===== src/rtl/lsu_pkg.sv =====
// Shared definitions for the load/store bus master: funct3 size codes,
// decoded access size and the FSM state encoding.
package lsu_pkg;

    localparam logic [2:0] F3_B  = 3'b000;
    localparam logic [2:0] F3_H  = 3'b001;
    localparam logic [2:0] F3_W  = 3'b010;
    localparam logic [2:0] F3_BU = 3'b100;
    localparam logic [2:0] F3_HU = 3'b101;

    typedef enum logic [1:0] {
        SZ_B,
        SZ_H,
        SZ_W
    } size_e;

    typedef enum logic [1:0] {
        ST_IDLE,
        ST_REQ,
        ST_WAIT,
        ST_DONE
    } state_e;

    // Unknown funct3 encodings fall back to a full-word access.
    function automatic size_e f3_size(input logic [2:0] f3);
        size_e sz;
        case (f3)
            F3_B, F3_BU: sz = SZ_B;
            F3_H, F3_HU: sz = SZ_H;
            F3_W:        sz = SZ_W;
            default:     sz = SZ_W;
        endcase
        return sz;
    endfunction

endpackage


===== src/rtl/lsu_bus_master_if.sv =====
// Single-beat request channel (valid/ready) plus valid-only response channel
// between the load/store unit and the data memory.
interface lsu_bus_master_if;
    logic        req_valid;
    logic        req_ready;
    logic        req_we;
    logic [31:0] req_addr;
    logic [3:0]  req_be;
    logic [31:0] req_wdata;
    logic        resp_valid;
    logic [31:0] resp_rdata;

    modport master (
        output req_valid, req_we, req_addr, req_be, req_wdata,
        input  req_ready, resp_valid, resp_rdata
    );

    modport slave (
        input  req_valid, req_we, req_addr, req_be, req_wdata,
        output req_ready, resp_valid, resp_rdata
    );
endinterface


===== src/rtl/lsu_load_align.sv =====
// Combinational load formatter: picks the addressed byte/halfword out of a
// full memory word and sign- or zero-extends it according to funct3.
module lsu_load_align
    import lsu_pkg::*;
(
    input  logic [31:0] word,
    input  logic [1:0]  offset,
    input  logic [2:0]  func3,
    output logic [31:0] data
);

    logic [7:0]  lane [4];
    logic [7:0]  byte_sel;
    logic [15:0] half_sel;
    logic        sign_ext;

    genvar gi;
    generate
        for (gi = 0; gi < 4; gi++) begin : g_lane
            assign lane[gi] = word[8*gi +: 8];
        end
    endgenerate

    // Select the lane, then extend; funct3[2] marks the unsigned variants.
    always_comb begin
        byte_sel = lane[offset];
        half_sel = offset[1] ? word[31:16] : word[15:0];
        sign_ext = ~func3[2];
        case (f3_size(func3))
            SZ_B:    data = {{24{sign_ext & byte_sel[7]}}, byte_sel};
            SZ_H:    data = {{16{sign_ext & half_sel[15]}}, half_sel};
            default: data = word;
        endcase
    end

endmodule


===== src/rtl/lsu_bus_master.sv =====
// Load/store bus initiator: turns an execute-stage load or store into one
// bus request, stalls the core until the response (or a timeout) arrives and
// returns the aligned load result for one DONE cycle.
module lsu_bus_master
    import lsu_pkg::*;
#(
    parameter int TIMEOUT = 16,
    parameter int CNT_W   = 5
) (
    input  logic        clk,
    input  logic        rst_n,
    input  logic        mem_rd,
    input  logic        mem_wr,
    input  logic [2:0]  func3,
    input  logic [31:0] alu_result,
    input  logic [31:0] rd_data2,
    output logic        stall,
    output logic [31:0] load_data,
    output logic        misaligned,
    output logic        bus_err,
    lsu_bus_master_if.master bus
);

    state_e      state_reg;
    logic        req_valid_reg;
    logic        req_we_reg;
    logic [31:0] req_addr_reg;
    logic [3:0]  req_be_reg;
    logic [31:0] req_wdata_reg;
    logic [31:0] load_data_reg;
    logic        bus_err_reg;
    logic [1:0]  off_reg;
    logic [2:0]  f3_reg;
    logic [CNT_W-1:0] cnt_reg;

    size_e       req_size;
    logic        access;
    logic        issue;
    logic        timeout_hit;
    logic [3:0]  be_next;
    logic [31:0] wdata_next;
    logic [31:0] align_data;

    assign bus.req_valid = req_valid_reg;
    assign bus.req_we    = req_we_reg;
    assign bus.req_addr  = req_addr_reg;
    assign bus.req_be    = req_be_reg;
    assign bus.req_wdata = req_wdata_reg;
    assign load_data     = load_data_reg;
    assign bus_err       = bus_err_reg;

    // Format the returning word with the offset/size captured at issue time.
    lsu_load_align u_align (
        .word   (bus.resp_rdata),
        .offset (off_reg),
        .func3  (f3_reg),
        .data   (align_data)
    );

    // Decode the incoming access: alignment, issue decision, stall and store lanes.
    always_comb begin
        req_size   = f3_size(func3);
        access     = mem_rd | mem_wr;
        misaligned = (state_reg == ST_IDLE) & access &
                     (((req_size == SZ_H) & alu_result[0]) |
                      ((req_size == SZ_W) & (alu_result[1:0] != 2'b00)));
        issue      = (state_reg == ST_IDLE) & access & ~misaligned;
        stall      = issue | (state_reg == ST_REQ) | (state_reg == ST_WAIT);

        be_next    = 4'b1111;
        wdata_next = 32'h0;
        if (mem_wr) begin
            case (req_size)
                SZ_B: begin
                    be_next    = 4'b0001 << alu_result[1:0];
                    wdata_next = {4{rd_data2[7:0]}};
                end
                SZ_H: begin
                    be_next    = alu_result[1] ? 4'b1100 : 4'b0011;
                    wdata_next = {2{rd_data2[15:0]}};
                end
                default: begin
                    be_next    = 4'b1111;
                    wdata_next = rd_data2;
                end
            endcase
        end

        // Counter started at 0 on the first REQ cycle, so TIMEOUT-1 marks the
        // last permitted cycle in REQ/WAIT.
        timeout_hit = (cnt_reg >= CNT_W'(TIMEOUT - 1));
    end

    // Request FSM with registered bus fields, load result and error pulse.
    always_ff @(posedge clk or negedge rst_n) begin
        if (!rst_n) begin
            state_reg     <= ST_IDLE;
            req_valid_reg <= 1'b0;
            req_we_reg    <= 1'b0;
            req_addr_reg  <= 32'h0;
            req_be_reg    <= 4'h0;
            req_wdata_reg <= 32'h0;
            load_data_reg <= 32'h0;
            bus_err_reg   <= 1'b0;
            off_reg       <= 2'b00;
            f3_reg        <= 3'b000;
            cnt_reg       <= '0;
        end else begin
            bus_err_reg <= 1'b0;
            case (state_reg)
                ST_IDLE: begin
                    if (issue) begin
                        req_valid_reg <= 1'b1;
                        req_we_reg    <= mem_wr;
                        req_addr_reg  <= {alu_result[31:2], 2'b00};
                        req_be_reg    <= be_next;
                        req_wdata_reg <= wdata_next;
                        off_reg       <= alu_result[1:0];
                        f3_reg        <= func3;
                        cnt_reg       <= '0;
                        state_reg     <= ST_REQ;
                    end
                end
                ST_REQ: begin
                    // A response in the acceptance cycle is deliberately dropped.
                    if (bus.req_ready) begin
                        req_valid_reg <= 1'b0;
                        cnt_reg       <= cnt_reg + CNT_W'(1);
                        state_reg     <= req_we_reg ? ST_DONE : ST_WAIT;
                    end else if (timeout_hit) begin
                        req_valid_reg <= 1'b0;
                        load_data_reg <= 32'h0;
                        bus_err_reg   <= 1'b1;
                        state_reg     <= ST_DONE;
                    end else begin
                        cnt_reg <= cnt_reg + CNT_W'(1);
                    end
                end
                ST_WAIT: begin
                    if (bus.resp_valid) begin
                        load_data_reg <= align_data;
                        state_reg     <= ST_DONE;
                    end else if (timeout_hit) begin
                        load_data_reg <= 32'h0;
                        bus_err_reg   <= 1'b1;
                        state_reg     <= ST_DONE;
                    end else begin
                        cnt_reg <= cnt_reg + CNT_W'(1);
                    end
                end
                default: begin
                    // DONE: one unstalled cycle for the core to commit.
                    state_reg <= ST_IDLE;
                end
            endcase
        end
    end

endmodule


===== src/flat_wrapper.sv =====
// flat-port wrapper written by rule: the top's interface ports become plain ports
module lsu_bus_master_flat import lsu_pkg::*;
#(
    parameter int TIMEOUT = 16,
    parameter int CNT_W   = 5
)
  (clk, rst_n, mem_rd, mem_wr, func3, alu_result, rd_data2, stall, load_data, misaligned, bus_err, bus_req_valid, bus_req_we, bus_req_addr, bus_req_be, bus_req_wdata, bus_req_ready, bus_resp_valid, bus_resp_rdata);
  lsu_bus_master_if bus_i ();
  input  logic clk;
  input  logic rst_n;
  input  logic mem_rd;
  input  logic mem_wr;
  input  logic [2:0] func3;
  input  logic [31:0] alu_result;
  input  logic [31:0] rd_data2;
  output logic stall;
  output logic [31:0] load_data;
  output logic misaligned;
  output logic bus_err;
  output wire logic [$bits(bus_i.req_valid)-1:0] bus_req_valid;
  output wire logic [$bits(bus_i.req_we)-1:0] bus_req_we;
  output wire logic [$bits(bus_i.req_addr)-1:0] bus_req_addr;
  output wire logic [$bits(bus_i.req_be)-1:0] bus_req_be;
  output wire logic [$bits(bus_i.req_wdata)-1:0] bus_req_wdata;
  input wire logic [$bits(bus_i.req_ready)-1:0] bus_req_ready;
  input wire logic [$bits(bus_i.resp_valid)-1:0] bus_resp_valid;
  input wire logic [$bits(bus_i.resp_rdata)-1:0] bus_resp_rdata;
  assign bus_req_valid = bus_i.req_valid;
  assign bus_req_we = bus_i.req_we;
  assign bus_req_addr = bus_i.req_addr;
  assign bus_req_be = bus_i.req_be;
  assign bus_req_wdata = bus_i.req_wdata;
  assign bus_i.req_ready = bus_req_ready;
  assign bus_i.resp_valid = bus_resp_valid;
  assign bus_i.resp_rdata = bus_resp_rdata;
  lsu_bus_master #(.TIMEOUT(TIMEOUT), .CNT_W(CNT_W)) u_core (.clk(clk), .rst_n(rst_n), .mem_rd(mem_rd), .mem_wr(mem_wr), .func3(func3), .alu_result(alu_result), .rd_data2(rd_data2), .stall(stall), .load_data(load_data), .misaligned(misaligned), .bus_err(bus_err), .bus(bus_i));
endmodule

===== config.mk =====
export PLATFORM = ihp-sg13g2
export DESIGN_NAME = lsu_bus_master_flat
export DESIGN_NICKNAME = d
export VERILOG_FILES = /design/src/rtl/lsu_pkg.sv /design/src/rtl/lsu_bus_master_if.sv /design/src/rtl/lsu_load_align.sv /design/src/rtl/lsu_bus_master.sv /design/src/flat_wrapper.sv
export SDC_FILE = /design/constraint.sdc
export NUM_CORES = 1
export LEC_CHECK = 0
export BUFFER_PORTS_ARGS = -buffer_cell sg13g2_buf_1
export CAP_MARGIN = 20
export CELL_PAD_IN_SITES_DETAIL_PLACEMENT = 1
export CELL_PAD_IN_SITES_GLOBAL_PLACEMENT = 1
export CORE_MARGIN = 20
export CORE_UTILIZATION = 41
export DETAILED_ROUTE_END_ITERATION = 8
export PLACE_DENSITY_LB_ADDON = 0.1
export SYNTH_ARGS = -nofsm -noshare
export SYNTH_HDL_FRONTEND = slang
export SYNTH_SLANG_ARGS = --single-unit

===== constraint.sdc =====
create_clock -name clk -period 1.1 [get_ports clk]
set_input_delay 0.165 -clock clk [delete_from_list [all_inputs] [get_ports clk]]
set_output_delay 0.165 -clock clk [all_outputs]
set_load 0.01 [all_outputs]

===== ihp-sg13g2_excerpts/config.mk =====
# From ihp-sg13g2/config.mk (excerpt)
# The design's config.mk overrides what is set with ?=.
export DONT_USE_CELLS += \
sg13g2_lgcp_1 \
sg13g2_sighold \
sg13g2_slgcp_1 \
sg13g2_dfrbp_2
export IO_PLACER_V ?= Metal2
export IO_PLACER_H ?= Metal3
export MIN_ROUTING_LAYER    ?= Metal2
export MAX_ROUTING_LAYER    ?= Metal5

===== ihp-sg13g2_excerpts/tech.lef =====
# From ihp-sg13g2/lef/sg13g2_tech.lef (excerpt)
LAYER Metal2
  TYPE ROUTING ;
  DIRECTION VERTICAL ;
  PITCH 0.48 ;
  WIDTH 0.20 ;
END Metal2
LAYER Metal3
  TYPE ROUTING ;
  DIRECTION HORIZONTAL ;
  PITCH 0.42 ;
  WIDTH 0.20 ;
END Metal3
LAYER Metal4
  TYPE ROUTING ;
  DIRECTION VERTICAL ;
  PITCH 0.48 ;
  WIDTH 0.20 ;
END Metal4
LAYER Metal5
  TYPE ROUTING ;
  DIRECTION HORIZONTAL ;
  PITCH 0.42 ;
  WIDTH 0.20 ;
END Metal5
# From ihp-sg13g2/lef/sg13g2_stdcell.lef (excerpt)
SITE CoreSite
  CLASS CORE ;
  SIZE 0.48 BY 3.78 ;
END CoreSite

===== ihp-sg13g2_excerpts/setRC.tcl =====
# From ihp-sg13g2/setRC.tcl (excerpt)
# kohm/um and pF/um, for estimates until the routed wires are extracted.
set_layer_rc -layer Metal2 -resistance 2.53519E-03 -capacitance 1.69121E-04
set_layer_rc -layer Metal3 -resistance 1.54329E-03 -capacitance 1.82832E-04
set_layer_rc -layer Metal4 -resistance 6.31424E-04 -capacitance 1.66454E-04
set_layer_rc -layer Metal5 -resistance 6.84051E-04 -capacitance 8.57431E-05
set_wire_rc -signal -resistance 2.07259E-03 -capacitance 1.73072E-04
set_wire_rc -clock -resistance 2.48603E-03 -capacitance 1.44812E-04

===== ihp-sg13g2_excerpts/cells.lib =====
/* Excerpt of the cell library that the flow read, with its values unchanged. Cells: for some kinds
   of gate, the type with the most total area after synthesis of the first run. It also covers part
   of the worst setup path after synthesis of the first run. Some of that path's arcs have their
   delay table, in full. Further tables are examples, with their first few index points only. Other
   cells, attributes and tables are omitted. */
/* ihp-sg13g2/lib/sg13g2_stdcell_typ_1p20V_25C.lib */
library (sg13g2_stdcell_typ_1p20V_25C) {
  delay_model : table_lookup;
  capacitive_load_unit (1,pf);
  leakage_power_unit : "1pW";
  time_unit : "1ns";
  voltage_unit : "1V";
  nom_temperature : 25;
  nom_voltage : 1.2;
  operating_conditions (sg13g2_stdcell_typ_1p20V_25C) {
    process : 1;
    temperature : 25;
    voltage : 1.2;
  }
  lu_table_template (TIMING_DELAY_7x7ds1) {
    variable_1 : input_net_transition;
    variable_2 : total_output_net_capacitance;
  }
  power_lut_template (passive_POWER_7x1ds1) {
    variable_1 : input_transition_time;
  }
  cell (sg13g2_dfrbpq_1) {
    area : 48.9888;
    cell_leakage_power : 510.516;
    pin (Q) {
      direction : "output";
      function : "IQ";
      max_capacitance : 0.3;
      timing () {
        related_pin : "CLK";
        timing_sense : non_unate;
        timing_type : rising_edge;
        cell_fall (TIMING_DELAY_7x7ds1) {
          index_1 ("0.0186, 0.0966, 0.174, 0.3294, 0.6408, 1.263, 2.5074");
          index_2 ("0.001, 0.0234, 0.039, 0.0648, 0.108, 0.18, 0.3");
          values ( \
            "0.154285, 0.209118, 0.243731, 0.300859, 0.396453, 0.555453, 0.820278", \
            "0.191894, 0.246853, 0.281603, 0.338701, 0.434144, 0.593605, 0.857955", \
            "0.217177, 0.272107, 0.306819, 0.363899, 0.459339, 0.618299, 0.883161", \
            "0.253708, 0.308658, 0.343414, 0.400468, 0.495945, 0.654813, 0.919667", \
            "0.304544, 0.359502, 0.394272, 0.451322, 0.546755, 0.705678, 0.97054", \
            "0.373717, 0.428682, 0.463415, 0.520528, 0.615938, 0.774976, 1.03977", \
            "0.460282, 0.51517, 0.549932, 0.607023, 0.702482, 0.861511, 1.12629" \
          );
        }
      }
    }
    pin (CLK) {
      direction : "input";
      capacitance : 0.00276968;
      internal_power () {
        rise_power (passive_POWER_7x1ds1) {
          index_1 ("0.0186, 0.0966");
          values ( \
            "0.0110468, 0.0106605" \
          );
        }
      }
    }
    pin (D) {
      direction : "input";
      capacitance : 0.00141962;
    }
    pin (RESET_B) {
      direction : "input";
      capacitance : 0.00508666;
    }
    ff (IQ,IQN) {
      clear : "RESET_B'";
      clocked_on : "CLK";
      next_state : "D";
    }
  }
  cell (sg13g2_mux2_1) {
    area : 18.144;
    cell_leakage_power : 246.339;
    pin (X) {
      direction : "output";
      function : "(!S*A0)+(S*A1)";
      max_capacitance : 0.3;
    }
    pin (A0) {
      direction : "input";
      capacitance : 0.00278055;
    }
    pin (A1) {
      direction : "input";
      capacitance : 0.00288461;
    }
    pin (S) {
      direction : "input";
      capacitance : 0.00505031;
    }
  }
  cell (sg13g2_nand3_1) {
    area : 9.072;
    pin (Y) {
      direction : "output";
      function : "!(A*B*C)";
      max_capacitance : 0.3;
      timing () {
        related_pin : "B";
        timing_sense : negative_unate;
        timing_type : combinational;
        cell_fall (TIMING_DELAY_7x7ds1) {
          index_1 ("0.0186, 0.0966, 0.174, 0.3294, 0.6408, 1.263, 2.5074");
          index_2 ("0.001, 0.0234, 0.039, 0.0648, 0.108, 0.18, 0.3");
          values ( \
            "0.0533148, 0.188643, 0.281644, 0.435409, 0.692412, 1.12095, 1.83511", \
            "0.0793009, 0.223065, 0.316535, 0.470481, 0.727995, 1.15692, 1.87092", \
            "0.0964369, 0.254611, 0.349713, 0.504202, 0.761771, 1.19054, 1.9057", \
            "0.119542, 0.308527, 0.411013, 0.569884, 0.82877, 1.25777, 1.97299", \
            "0.151558, 0.395689, 0.514605, 0.689952, 0.960926, 1.39386, 2.10871", \
            "0.19783, 0.52577, 0.675432, 0.886294, 1.19177, 1.65365, 2.38264", \
            "0.268195, 0.709684, 0.911292, 1.18024, 1.55747, 2.09096, 2.88425" \
          );
        }
      }
    }
    pin (A) {
      direction : "input";
      capacitance : 0.00287977;
    }
    pin (B) {
      direction : "input";
      capacitance : 0.00300949;
    }
    pin (C) {
      direction : "input";
      capacitance : 0.00297917;
    }
  }
  cell (sg13g2_o21ai_1) {
    area : 9.072;
    cell_leakage_power : 126.64;
    pin (Y) {
      direction : "output";
      function : "!((A1+A2)*B1)";
      max_capacitance : 0.3;
      timing () {
        related_pin : "A2";
        timing_sense : negative_unate;
        timing_type : combinational;
        cell_rise (TIMING_DELAY_7x7ds1) {
          index_1 ("0.0186, 0.0966, 0.174, 0.3294, 0.6408, 1.263, 2.5074");
          index_2 ("0.001, 0.0234, 0.039, 0.0648, 0.108, 0.18, 0.3");
          values ( \
            "0.0584838, 0.216364, 0.323736, 0.501108, 0.797254, 1.29094, 2.11355", \
            "0.0878974, 0.251992, 0.359716, 0.537206, 0.834034, 1.32767, 2.1505", \
            "0.108542, 0.286795, 0.394957, 0.572486, 0.869307, 1.3633, 2.186", \
            "0.138326, 0.351492, 0.466028, 0.646014, 0.942668, 1.43697, 2.25916", \
            "0.182284, 0.454787, 0.590403, 0.787454, 1.09313, 1.58775, 2.4096", \
            "0.246029, 0.602823, 0.773941, 1.01491, 1.36082, 1.8818, 2.7062", \
            "0.341258, 0.812032, 1.03885, 1.34698, 1.78162, 2.39048, 3.28783" \
          );
        }
      }
    }
    pin (A1) {
      direction : "input";
      capacitance : 0.00337155;
    }
    pin (A2) {
      direction : "input";
      capacitance : 0.0033406;
    }
    pin (B1) {
      direction : "input";
      capacitance : 0.00320963;
    }
  }
}

---- Word level (Yosys, flattened, before mapping) ----
Cells that the tools add are included.
W data, S select, Z words.
word-level totals
  register bits after elaboration ......... 113
  input bits .............................. 105
  output and inout port bits .............. 105
  logic and storage cells ................. 96
operators by class
  add/subtract/negate cells ............... 1
  magnitude comparators ................... 2
  equality and inequality tests ........... 15
  shift-type cells ........................ 1
  mux-type cells .......................... 35
  bitwise logic cells ..................... 14
  reductions and logical operators ........ 17
operator list
  operator               count
  $pmux W32 S2           3
  $mux W32               4
  $mux W5                4
  $bmux W8 S2            1
  $mux W16               1
  $mux W8                2
  $pmux W5 S3            1
  $eq A3 B3 Y1 const B   4
  $mux W2                4
  $mux W4                2
  $pmux W2 S2            2
  $pmux W4 S2            1
  $reduce_or A2 Y1       4
  $and A1 B1 Y1          7
  $mux W1                7
  $eq A2 B1 Y1 const B   3
  $eq A3 B1 Y1 const B   2
  $logic_not A2 Y1       3
  $logic_not A3 Y1       2
  $pmux W2 S3            1
  $reduce_and A3 Y1      2
  $reduce_bool A2 Y1     3
  $add A5 B1 Y5 const B  1
  $ge A5 B4 Y1 const B   1
  other kinds (12)       20

---- Longest topological paths before layout ----
Gate-level depths: netlist of the first run.
  depth in word-level cells ............... 11
  depth in mapped cells ................... 8
  gate-level depth less buffers ........... 5

---- Cells and area by module ----
A second synthesis of the first run with hierarchy kept.
unflattened totals
  cell total of the unflattened synthesis .. 632
  area total of the unflattened synthesis .. 11317.8 µm²
by module, submodules not included
  module          instances  cells each  area an instance (µm²)  sequential area each (µm²)
  lsu_bus_master  1          509         9982.7                  5535.7
  lsu_load_align  1          123         1335.1                  0.0

---- Worst setup path after synthesis of the first run ----
No wires, ideal clock.
  path type ............................... reg-to-reg
  start ................................... register u_core.off_reg[1]
  end ..................................... register u_core.load_data_reg[25], in the netlist u_core.load_data[25]
  setup time .............................. 0.127 ns
  arrival time ............................ 0.874 ns
  required time ........................... 0.973 ns
  path slack .............................. 0.099 ns
  cell stages (with the launch flop) ...... 8
  path buffers ............................ 2
  period minus slack after synthesis ...... 1.001 ns
  cell sequence ........................... dfrbpq_1 buf_16 mux2_2 nand3_1 a21oi_2 buf_8 a21oi_2 o21ai_1
on the way
  word-level cells in the longest chain between the ends .. 8
  elaborated cells on any way between the ends .. 10
  those cells by class .................... 7 x mux; 3 x bitwise
RTL lines
  item                                        line                   source
  start: declaration                          lsu_bus_master.sv:32   logic [1:0] off_reg;
  start signal: assignment                    lsu_bus_master.sv:118  off_reg <= alu_result[1:0];
  $not A2 Y3 (implied by the code)            lsu_load_align.sv:26   byte_sel = lane[offset];
  $bmux W8 S2                                 lsu_load_align.sv:26
  $mux W8 (implied by the code) (2 in a row)  lsu_load_align.sv:26
  $and A1 B1 Y1                               lsu_load_align.sv:30   SZ_B: data = {{24{sign_ext & byte_sel[7]}}, byte_sel};
  $pmux W32 S2 *                              lsu_load_align.sv:29   case (f3_size(func3))
  $mux W32 *                                  lsu_bus_master.sv:140  if (bus.resp_valid) begin
  $pmux W32 S2 *                              lsu_bus_master.sv:110  case (state_reg)
  end signal: assignment                      lsu_bus_master.sv:141  load_data_reg <= align_data;
  end: declaration                            lsu_bus_master.sv:30   logic [31:0] load_data_reg;
Mark *: on every way between the ends. The rest lies on a longest branch, timed or not. The select of a mux whose other input is x is not followed.
A chain may end at the register's enable or synchronous reset.

---- Worst setup path in the final report of the first run ----
  start ................................... register u_core.state_reg[1]
  end ..................................... output port stall
on the way
  word-level cells in the longest chain between the ends .. 7
  elaborated cells on any way between the ends .. 9
  those cells by class .................... 2 x eq/ne; 6 x bitwise; 1 x reduce/logical
RTL lines
  item                      line                                        source
  start: declaration        lsu_bus_master.sv:24                        state_e state_reg;
  start signal: assignment  lsu_bus_master.sv:129                       state_reg <= req_we_reg ? ST_DONE : ST_WAIT;
  $logic_not A2 Y1          lsu_bus_master.sv:64, lsu_bus_master.sv:67
  $and A1 B1 Y1             lsu_bus_master.sv:64, lsu_bus_master.sv:67
  $and A1 B1 Y1             lsu_bus_master.sv:64                        misaligned = (state_reg == ST_IDLE) & access &
  $not A1 Y1                lsu_bus_master.sv:67                        issue = (state_reg == ST_IDLE) & access & ~misaligned;
  $and A1 B1 Y1             lsu_bus_master.sv:67
  $or A1 B1 Y1              lsu_bus_master.sv:68                        stall = issue | (state_reg == ST_REQ) | (state_reg == ST_WAIT);
  $or A1 B1 Y1 *            lsu_bus_master.sv:68
  end: declaration          flat_wrapper.sv:16                          output logic stall;
Mark *: on every way between the ends. The rest lies on a longest branch, timed or not.

---- The excerpt's cells in the synthesized netlist of the first run ----
instances and area
  cell type         count  total area (µm²)
  dfrbpq_1          113    5535.7
  mux2_1            54     979.8
  o21ai_1           85     771.1
  nand3_1           10     90.7
  other types (26)  321    3149.3
  total             583    10526.7

---- Slew, load and delay along the worst setup path after synthesis of the first run ----
No wires, ideal clock.
start of the path
  path type ............................... reg-to-reg
  launch clock arrival .................... 0.0000 ns
arcs
  cell type  arc       edges         input slew (ns)  fanout  load (pF)  arc delay (ns)  arrival at the output (ns)
  dfrbpq_1   CLK to Q  rise to fall  0.0000           1       0.0168     0.1839          0.1839
  buf_16     A to X    fall to fall  0.0597           8       0.0273     0.0874          0.2712
  mux2_2     S to X    fall to rise  0.0225           2       0.0062     0.1381          0.4094
  nand3_1    B to Y    rise to fall  0.0345           1       0.0060     0.0891          0.4985
  a21oi_2    A2 to Y   fall to rise  0.0775           7       0.0264     0.1488          0.6474
  buf_8      A to X    rise to rise  0.1362           10      0.0578     0.1292          0.7765
  a21oi_2    B1 to Y   rise to fall  0.0464           1       0.0032     0.0299          0.8065
  o21ai_1    A2 to Y   fall to rise  0.0338           1       0.0014     0.0671          0.8736
at the end point
  arrival time ............................ 0.8736 ns
  required time ........................... 0.9730 ns
  path slack .............................. 0.0994 ns

==> results of run 1 <==
cells in the final DEF (no fill, tap or decap), drive strengths merged:
cell | synthesis | routed
mux2 | 55 | 55
a221oi | 2 | 2
nor2 | 13 | 13
a21o | 21 | 21
inv | 8 | 23
tielo | 1 | 2
a22oi | 13 | 13
and2 | 5 | 5
nor3 | 4 | 4
dfrbpq | 113 | 113
nor2b | 24 | 24
and3 | 2 | 2
o21ai | 85 | 85
dlygate4sd3 | 0 | 31
nand3 | 10 | 10
nand4 | 4 | 4
a21oi | 53 | 53
or2 | 5 | 5
nand2 | 106 | 106
nand2b | 9 | 9
buf | 50 | 383
power by group:
part | switching (µW) | internal [µW] | total, µW
registers | 785 | 8280 | 9060
clock network | 1700 | 4340 | 6040
logic | 3110 | 2910 | 6020
total | 5590 | 15500 | 21100
final cells by class:
class / instances / area (µm²)
clock inverter: 15 / 81.6
clock buffer: 49 / 1500
inverter: 8 / 45.4
fill: 1596 / 9610
tie: 2 / 14.5
sequential: 113 / 5540
timing repair buffer: 365 / 3710
multi-input combinational: 411 / 4270
cell usage after synthesis:
master	n	share of area (%)
a21o_1	21	2.5
a21oi_1	40	3.4
a21oi_2	13	1.8
a221oi_1	2	0.28
a22oi_1	13	1.3
and2_1	5	0.43
and3_1	2	0.24
buf_1	14	0.97
buf_16	1	0.43
buf_2	6	0.52
buf_4	20	2.8
buf_8	9	2.0
dfrbpq_1	113	53
inv_1	7	0.36
inv_2	1	0.069
mux2_1	54	9.3
mux2_2	1	0.19
nand2_1	106	7.3
nand2b_1	7	0.60
nand2b_2	2	0.28
nand3_1	10	0.86
nand4_1	4	0.41
nor2_1	13	0.90
nor2b_1	22	1.9
nor2b_2	2	0.24
nor3_1	3	0.26
nor3_2	1	0.16
o21ai_1	85	7.3
or2_1	5	0.43
tielo	1	0.069
worst min-delay path by stage:
| stage | startpoint | end | depth (start not counted) |
|---|---|---|---|
| 5_1_grt | bus_resp_rdata[0] | u_core.load_data[0] | 3 |
| 3_3_place_gp | u_core.bus.req_wdata[24] | u_core.bus.req_wdata[24] | 2 |
| 3_5_place_dp | u_core.load_data[0] | u_core.load_data[0] | 2 |
| 4_1_cts | bus_resp_rdata[0] | u_core.load_data[0] | 3 |
| 6_report | bus_resp_rdata[0] | u_core.load_data[0] | 3 |
| 2_1_floorplan | rst_n | u_core.bus.req_addr[10] | 0 |
kinds of logic after synthesis:
kind of cell	count (synthesis)
AO/OA/AOI/OAI	174
buffers and inverters	58
flip-flops	113
multiplexers	55
other	1
AND/OR/NAND/NOR	182
what timing repair did:
action | CTS | global route
setup endpoints to repair | 32 | 105
cloned | 0 | 0
hold buffers | 30 | 1
hold endpoints to repair | 30 | 1
gates resized for setup | 15 | 51
setup buffers | 11 | 7
pin swaps | 2 | 20
worst max-delay path, delay by kind of cell (launching register included):
family        cells  cell delay, ns
buf+inv           3            0.29
flops             1            0.19
simple gates      3            0.27
per-stage QoR:
stage | cell area, µm² | hold slack (ns)
floorplan | 10500 | 0.262
finish | 15200 | 0.0292
global route | 15200 | 0.0158
CTS | 14700 | 0.00795
global placement | 12500 | 0.272
detailed placement | 12500 | 0.276
metal layers:
metal	vias up	wire, µm
Metal1	2857	-
Metal2	2622	16700
Metal3	88	12800
Metal4	2	603
Metal5	-	7
==> impl_metrics.yaml, run 1 <==
synth:
  ys_seq_area_share_pct: 52.6
  synth-warning-count: 1
  synth_compound_gate_area_share_pct: 16.7
  netlist_area_um2: 10500
  ys_seq_elements: 113
  synthMuxAreaShare_pct: 9.50
  ys_types: 30
  synthSimpleGateAreaFrac_pct: 14.0
  synthXorXnorAreaFrac_pct: 0
  syn_avg_cell_area_um2: 18.1
  syn_inst: 583
  synth_comb_area_leader: "compound AO/OA/AOI/OAI gates"
clocking:
  numCtsBuffers: 49
  clk_pin_slew_ns: 0.02
  clkLatencyLatePin_ns: 0.37
  cts.sinks: 113
  cts_tree: "done"
  root_buffer: "buf_8"
  htree_levels: 5
  clock_path_buffers: 3
die:
  dieHeight_um: 200
  tap_cells: 0
  dieArea_um2: 40100
  core_um2: 24800
  initial_utilization_pct: 42.5
  chipWidth_um: 200
  ios: 210
  rows: 41
grt:
  grtUsagemetal3_pct: 15.2
  top_usage_layer: "Metal2"
  gr-usage-all-layers_pct: 9.80
  grt_use_metal2_pct: 24.9
  antenna_found_initial: 0
  grt_max_degree: 17
  globalRoutemetal4Util_pct: 0.145
  grt_pass1_vias: 6024
  grt_pass1_wl_um: 44100
  overflow: 0
critical_path:
  reg2reg_slack_ns: -0.14
  r2r-end: "u_core.cnt_reg[0]"
  cp-start-kind: "flop"
  crit_chain: "nor2_2 -> nand4_1 -> buf_4 -> buf_16 -> nand2b_1 -> buf_2"
  crit_path_end: "stall"
  required_ns: 0.94
  worstSetupEndpointType: "primary output"
  cp_slowest_cell: "dfrbpq_2"
  crit_type: "reg2out"
  ff2ff_path_depth: 12
  regToRegStartpoint: "u_core.state_reg[1]"
  max_stage_delay_ns: 0.19
  cp.arrival_ns: 1.12
  cp_max_fo: 2
  startpoint: "u_core.state_reg[1]"
sta:
  drv_slew: 0
  fmax_ghz: 0.781
  fin_setup_tns_ns: -1.08
  finalSetupViolations: 34
  tightestPinTransition_ns: 0.290
  rsz0062_at_grt: "true"
  hold_viol: 0
  finClkSkew_ns: 0.00632
  setup_slack_ns: -0.181
  period_share_pct: 116
  max-slew-margin-rel_pct: 88.4
  fanout_violations: 1
  period_needed_ns: 1.28
pwr:
  powerDensity_nw_per_um2: 1390
  p_total_uw: 21100
  p_leak_uw: 0.636
  ir_worst_vdd_mv: 18.5
detailed_routing:
  drtIter0Drc: 234
  antenna_left: 0
  drt_wl_total_um: 30100
  drt_pass1_iterations: 4
  wl_per_cell_um: 31.2
  num_vias: 5569
  route.detailed.drc: 0
  vias_per_cell: 5.78
placed_design:
  port_buffers: 207
  hpwlAfterDp_um: 22500
  dpl.cell_count: 851
  pre_cts_ws_ns: -0.112
  routabilityCongestion: 0.571
final_layout:
  fin_cells: 963
  drive_gt1_share_pct: 15.0
  final_util_pct: 61.2
  antenna_cells: 0
  nets: 1055
  area_delta_synth_final_pct: 44.0
hold_path:
  hp-class: "in2reg"
run_status:
  status: "finished, violations left"
  violations: "max-fanout violations, negative setup slack"
job:
  maxCapViolCount: 0
No activity file was read; power rests on OpenSTA's default activity.
==> run 2, diff against run 1 <==
--- a/config.mk
+++ b/config.mk
@@ -12,7 +12,10 @@
 export CORE_MARGIN = 20
 export CORE_UTILIZATION = 41
 export DETAILED_ROUTE_END_ITERATION = 8
+export HOLD_SLACK_MARGIN = 0.1
 export PLACE_DENSITY_LB_ADDON = 0.1
+export SLEW_MARGIN = 20
 export SYNTH_ARGS = -nofsm -noshare
 export SYNTH_HDL_FRONTEND = slang
 export SYNTH_SLANG_ARGS = --single-unit
+export TNS_END_PERCENT = 5
==> run 2 against run 1 <==
Compared with the run above: the run still ends with max-fanout violations, negative setup slack unresolved; non-clock buffer count grew 40; die area did not move; clock-buffer cell count unchanged; worst hold slack improved by 0.085 ns; routed wire length is 2.1% higher; cell count grew 4.2%; core utilization rose by 2.1 points; critical path depth unchanged; largest power group unchanged.
==> impl_metrics.yaml, run 2 (synthesized netlist as in run 1, its figures left out) <==
die:
  chipWidth_um: 200
  initial_utilization_pct: 42.5
  tap_cells: 0
  dieArea_um2: 40100
  rows: 41
  core_um2: 24800
  dieHeight_um: 200
  ios: 210
sta:
  finalHoldWorstSlack_ns: 0.114
  finalSetupViolations: 31
  finClkSkew_ns: 0.00578
  setup_slack_ns: -0.181
  tightestPinTransition_ns: 0.285
  fmax_ghz: 0.781
  drv_slew: 0
  hold_viol: 0
  period_needed_ns: 1.28
  rsz0062_at_grt: "true"
  period_share_pct: 116
  max-slew-margin-rel_pct: 88.6
  fanout_violations: 1
grt:
  grt_pass1_wl_um: 46100
  grt_pass1_vias: 6213
  overflow: 0
  gr-usage-all-layers_pct: 10.2
  antenna_found_initial: 0
  grt_max_degree: 17
job:
  maxCapViolCount: 0
detailed_routing:
  antenna_left: 0
  drt_wl_total_um: 30700
  num_vias: 5702
  wl_per_cell_um: 30.6
  drtIter0Drc: 294
  route.detailed.drc: 0
  drt_pass1_iterations: 4
  vias_per_cell: 5.68
clocking:
  cts_tree: "done"
  clk_pin_slew_ns: 0.02
  clock_path_buffers: 3
  root_buffer: "buf_8"
  clkLatencyLatePin_ns: 0.37
  htree_levels: 5
  numCtsBuffers: 49
  cts.sinks: 113
final_layout:
  final_common_cell: "buf_1"
  area_delta_synth_final_pct: 49.0
  drive_gt1_share_pct: 14.3
  final_cell_mix: "264 x buf_1, 109 x dfrbpq_1, 105 x nand2_1, 85 x o21ai_1, 78 x dlygate4sd3_1"
  final_util_pct: 63.3
  antenna_cells: 0
  nets: 1095
critical_path:
  worstSetupEndpointType: "primary output"
  cp.arrival_ns: 1.12
  reg2reg_slack_ns: -0.14
  ff2ff_path_depth: 12
  cp_max_fo: 7
  r2r-end: "u_core.cnt_reg[0]"
  required_ns: 0.94
  crit_type: "reg2out"
  regToRegStartpoint: "u_core.state_reg[1]"
  cp-start-kind: "flop"
hold_path:
  hp-class: "in2reg"
  holdPathStages: 4
  min_from: "rd_data2[10]"
  whs_endpoint: "u_core.bus.req_wdata[10]"
placed_design:
  port_buffers: 207
  routabilityCongestion: 0.571
  hpwlAfterDp_um: 22500
pwr:
  p_leak_uw: 0.605
  ir_worst_vdd_mv: 16.3
  powerDensity_nw_per_um2: 1340
run_status:
  status: "finished, violations left"
  violations: "max-fanout violations, negative setup slack"
==> run 2: changes by cell type in the layout (fill, tap and decap cells not counted), moves of 4 or more <==
| cell | change |
|---|---|
| buf_1 | -6 |
| buf_16 | -5 |
| buf_2 | +4 |
| dlygate4sd3_1 | +47 |
==> run 2: cell type report <==
cell class,count,area [µm²]
fillers,1572,9090
flip-flops and latches,113,5540
multi-input cells,411,4260
repair buffers,405,4230
clock buffers,49,1500
clock inverters,15,81.6
inverters,8,45.4
tie cells,2,14.5
==> run 2: critical path: stages (launching register included) <==
cell	delay, ns
dfrbpq_2	0.20
buf_8	0.09
nand2b_1	0.07
buf_2	0.10
nand2_1	0.08
nand2b_1	0.11
buf_2	0.10
==> run 2: worst max-delay path by stage <==
stage / to / cells after the start / from
floorplan: u_core.load_data[25] / 7 / u_core.off_reg[1]
global placement: u_core.bus.req_addr[11] / 6 / alu_result[0]
global route: stall / 6 / u_core.state_reg[1]
CTS: stall / 6 / u_core.state_reg[1]
detailed placement: u_core.bus.req_addr[31] / 6 / alu_result[0]
finish: stall / 6 / u_core.state_reg[1]
==> run 2: power by group <==
part / total (µW) / internal, µW / switching [µW]
registers: 9040 / 8280 / 760
clock network: 6030 / 4340 / 1690
logic: 5910 / 2820 / 3090
total: 21000 / 15400 / 5540
==> run 2: timing repair <==
action                                  in CTS  in global routing
endpoints found under the setup margin      32                105
endpoints found under the hold margin       78                  0
pin swaps                                    2                 15
setup buffers                               10                  1
hold buffers                                78                  0
resized for setup                           14                 39
cloned                                       0                  0
==> run 2: per-stage QoR <==
step	worst slack [ns]	instances	TNS, ns	total power (µW)	instance area (µm²)
after floorplan	0.0994	584	0	12200	10500
after global placement	-0.0401	851	-0.331	14200	12500
after detailed placement	-0.112	851	-1.59	14400	12500
after CTS	-0.229	1003	-4.56	20800	15500
after global routing	-0.288	1003	-7.12	22100	15700
final	-0.181	1003	-0.952	21000	15700
==> run 2: metal layers <==
layer / up-vias / track usage [%] / share of wire (%) / wire (µm)
Metal5: - / 0 / 0 / 0
Metal4: 0 / 0.145 / 2.4 / 734
Metal3: 78 / 15.6 / 43 / 13200
Metal2: 2696 / 26.4 / 55 / 16800
Metal1: 2928 / - / - / -
==> run 3, diff against run 2 <==
--- a/config.mk
+++ b/config.mk
@@ -10,12 +10,13 @@
 export CELL_PAD_IN_SITES_DETAIL_PLACEMENT = 1
 export CELL_PAD_IN_SITES_GLOBAL_PLACEMENT = 1
 export CORE_MARGIN = 20
-export CORE_UTILIZATION = 41
+export CORE_UTILIZATION = 42
 export DETAILED_ROUTE_END_ITERATION = 8
 export HOLD_SLACK_MARGIN = 0.1
 export PLACE_DENSITY_LB_ADDON = 0.1
 export SLEW_MARGIN = 20
 export SYNTH_ARGS = -nofsm -noshare
 export SYNTH_HDL_FRONTEND = slang
+export SYNTH_HIERARCHICAL = 1
 export SYNTH_SLANG_ARGS = --single-unit
 export TNS_END_PERCENT = 5
==> run 3 against run 2 <==
Compared with the run above: the flow still finishes with violations (max-fanout violations, negative setup slack); maximum frequency grew 5.5%; routed wire length grew 13%; clock-buffer cell count is the same; cell count grew 4.6%; core utilization is essentially flat; highest routed layer unchanged.
==> impl_metrics.yaml, run 3 <==
detailed_routing:
  vias_per_cell: 5.98
  drt_pass1_iterations: 4
  drt_wl_total_um: 34600
  drtIter0Drc: 371
  antenna_left: 0
  wl_per_cell_um: 33.0
  route.detailed.drc: 0
  num_vias: 6278
clocking:
  clock_path_buffers: 3
  root_buffer: "buf_8"
  htree_levels: 5
  clkLatencyLatePin_ns: 0.36
  cts_tree: "done"
  cts.sinks: 113
  numCtsBuffers: 49
  clk_pin_slew_ns: 0.03
critical_path:
  cp_max_fo: 6
  r2r-end: "u_core/bus.req_wdata[20]"
  cp.arrival_ns: 1.05
  required_ns: 0.94
  worstSetupEndpointType: "primary output"
  ff2ff_path_depth: 8
  crit_type: "reg2out"
  cp-start-kind: "flop"
  regToRegStartpoint: "u_core/state_reg[1]"
  reg2reg_slack_ns: -0.06
synth:
  synth_area_leaders: "dfrbpq_1 49%, mux2_1 13%, a21o_1 5.9%"
  netlist_area_um2: 11300
  syn_inst: 632
  ys_seq_elements: 113
  synth-warning-count: 5
  ys_top_cells_by_count: "113 x dfrbpq_1, 78 x mux2_1, 62 x o21ai_1, 60 x inv_1, 53 x a21o_1"
  synth_ff_type: "dfrbpq_1"
  yosys.area.top_type: "dfrbpq_1"
  ys_types: 30
  synth_most_common_cell: "dfrbpq_1"
  syn_avg_cell_area_um2: 17.9
  synth_top_area_share_pct: 48.9
  ys_seq_area_share_pct: 48.9
grt:
  overflow: 0
  grtUsagemetal3_pct: 15.4
  grt_pass1_vias: 6741
  gr-usage-all-layers_pct: 10.9
  grt_use_metal2_pct: 29.8
  grt_max_degree: 17
  antenna_found_initial: 0
  top_usage_layer: "Metal2"
  grt_pass1_wl_um: 51900
  globalRoutemetal4Util_pct: 0.158
sta:
  hold_viol: 0
  fmax_ghz: 0.824
  max-slew-margin-rel_pct: 84.4
  tightestPinTransition_ns: 0.390
  finClkSkew_ns: 0.00627
  rsz0062_at_grt: "true"
  finalSetupViolations: 10
  fanout_violations: 1
  period_needed_ns: 1.21
  setup_slack_ns: -0.114
  period_share_pct: 110
  drv_slew: 0
die:
  dieArea_um2: 41700
  rows: 42
  chipWidth_um: 204
  ios: 210
  initial_utilization_pct: 43.6
  tap_cells: 0
  core_um2: 26000
  dieHeight_um: 204
final_layout:
  final_area_um2: 16500
  nets: 1141
  final_common_cell: "buf_1"
  area_delta_synth_final_pct: 45.4
  antenna_cells: 0
  final_util_pct: 63.3
  multi_input_area_um2: 4750
  fillers: 1684
  drive_gt1_share_pct: 14.9
  layout.area.seq_um2: 5550
  final_cell_mix: "266 x buf_1, 107 x dfrbpq_1, 78 x mux2_1, 74 x inv_1, 65 x buf_8"
run_status:
  status: "finished, violations left"
  violations: "max-fanout violations, negative setup slack"
hold_path:
  hp-class: "in2reg"
  whs_endpoint: "u_core/bus.req_wdata[16]"
  holdPathStages: 4
  min_from: "rd_data2[16]"
job:
  maxCapViolCount: 0
pwr:
  p_total_uw: 21900
  p_leak_uw: 0.633
  powerDensity_nw_per_um2: 1330
  ir_worst_vdd_mv: 13.9
placed_design:
  hpwlAfterDp_um: 25400
  place_area_um2: 13700
  routabilityCongestion: 0.585
  pre_cts_ws_ns: -0.0802
  port_buffers: 207
-- run 3: cell count changes after synthesis, moves of 20 or more --
cell and change:
a221oi_1 +33, inv_1 +53, nand2_1 -59, a21o_1 +32, a21oi_1 -22, nand3_1 +20, mux2_1 +24, o21ai_1 -23
-- run 3: what timing repair did --
item,CTS,global route
resized for setup,22,26
pin swaps,7,3
hold buffers,55,0
hold endpoints to repair,55,0
endpoints found under the setup margin,40,86
setup buffers,12,1
-- run 3: per-stage QoR --
| stage | instances | hold WS [ns] | TNS (ns) |
|---|---|---|---|
| 4_1_cts | 1051 | 0.102 | -0.500 |
| 6_report | 1049 | 0.120 | -0.352 |
| 3_3_place_gp | 919 | 0.272 | -0.464 |
| 5_1_grt | 1049 | 0.111 | -2.62 |
| 3_5_place_dp | 920 | 0.281 | -1.79 |
| 2_1_floorplan | 633 | 0.262 | 0 |
-- run 3: where the power goes --
| part | internal [µW] | total (µW) | switching [µW] |
|---|---|---|---|
| combinational | 3290 | 6860 | 3580 |
| sequential | 8180 | 8960 | 784 |
| clock | 4340 | 6060 | 1720 |
-- run 3: kinds of logic (layout without fill, tap and decap cells) --
kind of cell           Yosys count  count (layout)  share of synthesized area (%)
and+or+nand+nor                138             138                           10.8
AOI/OAI and AO/OA              181             181                           18.1
DFF                            113             113                           48.9
other                            1               2                         0.0641
buffers and inverters          120             536                           9.28
muxes                           79              79                           12.8
-- run 3: how the worst max path moves through the flow --
stage / startpoint / end / slack, ns / cells past startpoint
6_report: u_core/state_reg[1] / stall / -0.11 / 5
3_3_place_gp: u_core/cnt_reg[2] / u_core/bus.req_valid / -0.05 / 6
5_1_grt: u_core/state_reg[1] / stall / -0.21 / 5
4_1_cts: u_core/state_reg[1] / stall / -0.12 / 5
2_1_floorplan: u_core/off_reg[1] / u_core/load_data[23] / 0.08 / 7
3_5_place_dp: func3[1] / u_core/bus.req_addr[8] / -0.08 / 7
-- run 3: cell type report --
cell class	instances	area share, %
Tie cell	2	0.0882
Timing Repair Buffer	411	25.7
Clock inverter	15	0.496
Multi-Input combinational cell	398	28.8
Clock buffer	49	9.14
Sequential cell	113	33.7
Inverter	61	2.06
-- run 3: metal layers --
metal	up-vias	routed length, µm
Metal4	0	852
Metal1	3136	-
Metal3	150	13800
Metal5	-	0
Metal2	2992	19900
-- run 3: critical path, cell delays in order (launching register included) --
cell	delay, ns
dfrbpq_2	0.21
nand2b_1	0.11
buf_2	0.11
nand2b_1	0.08
nand2b_1	0.09
buf_2	0.09
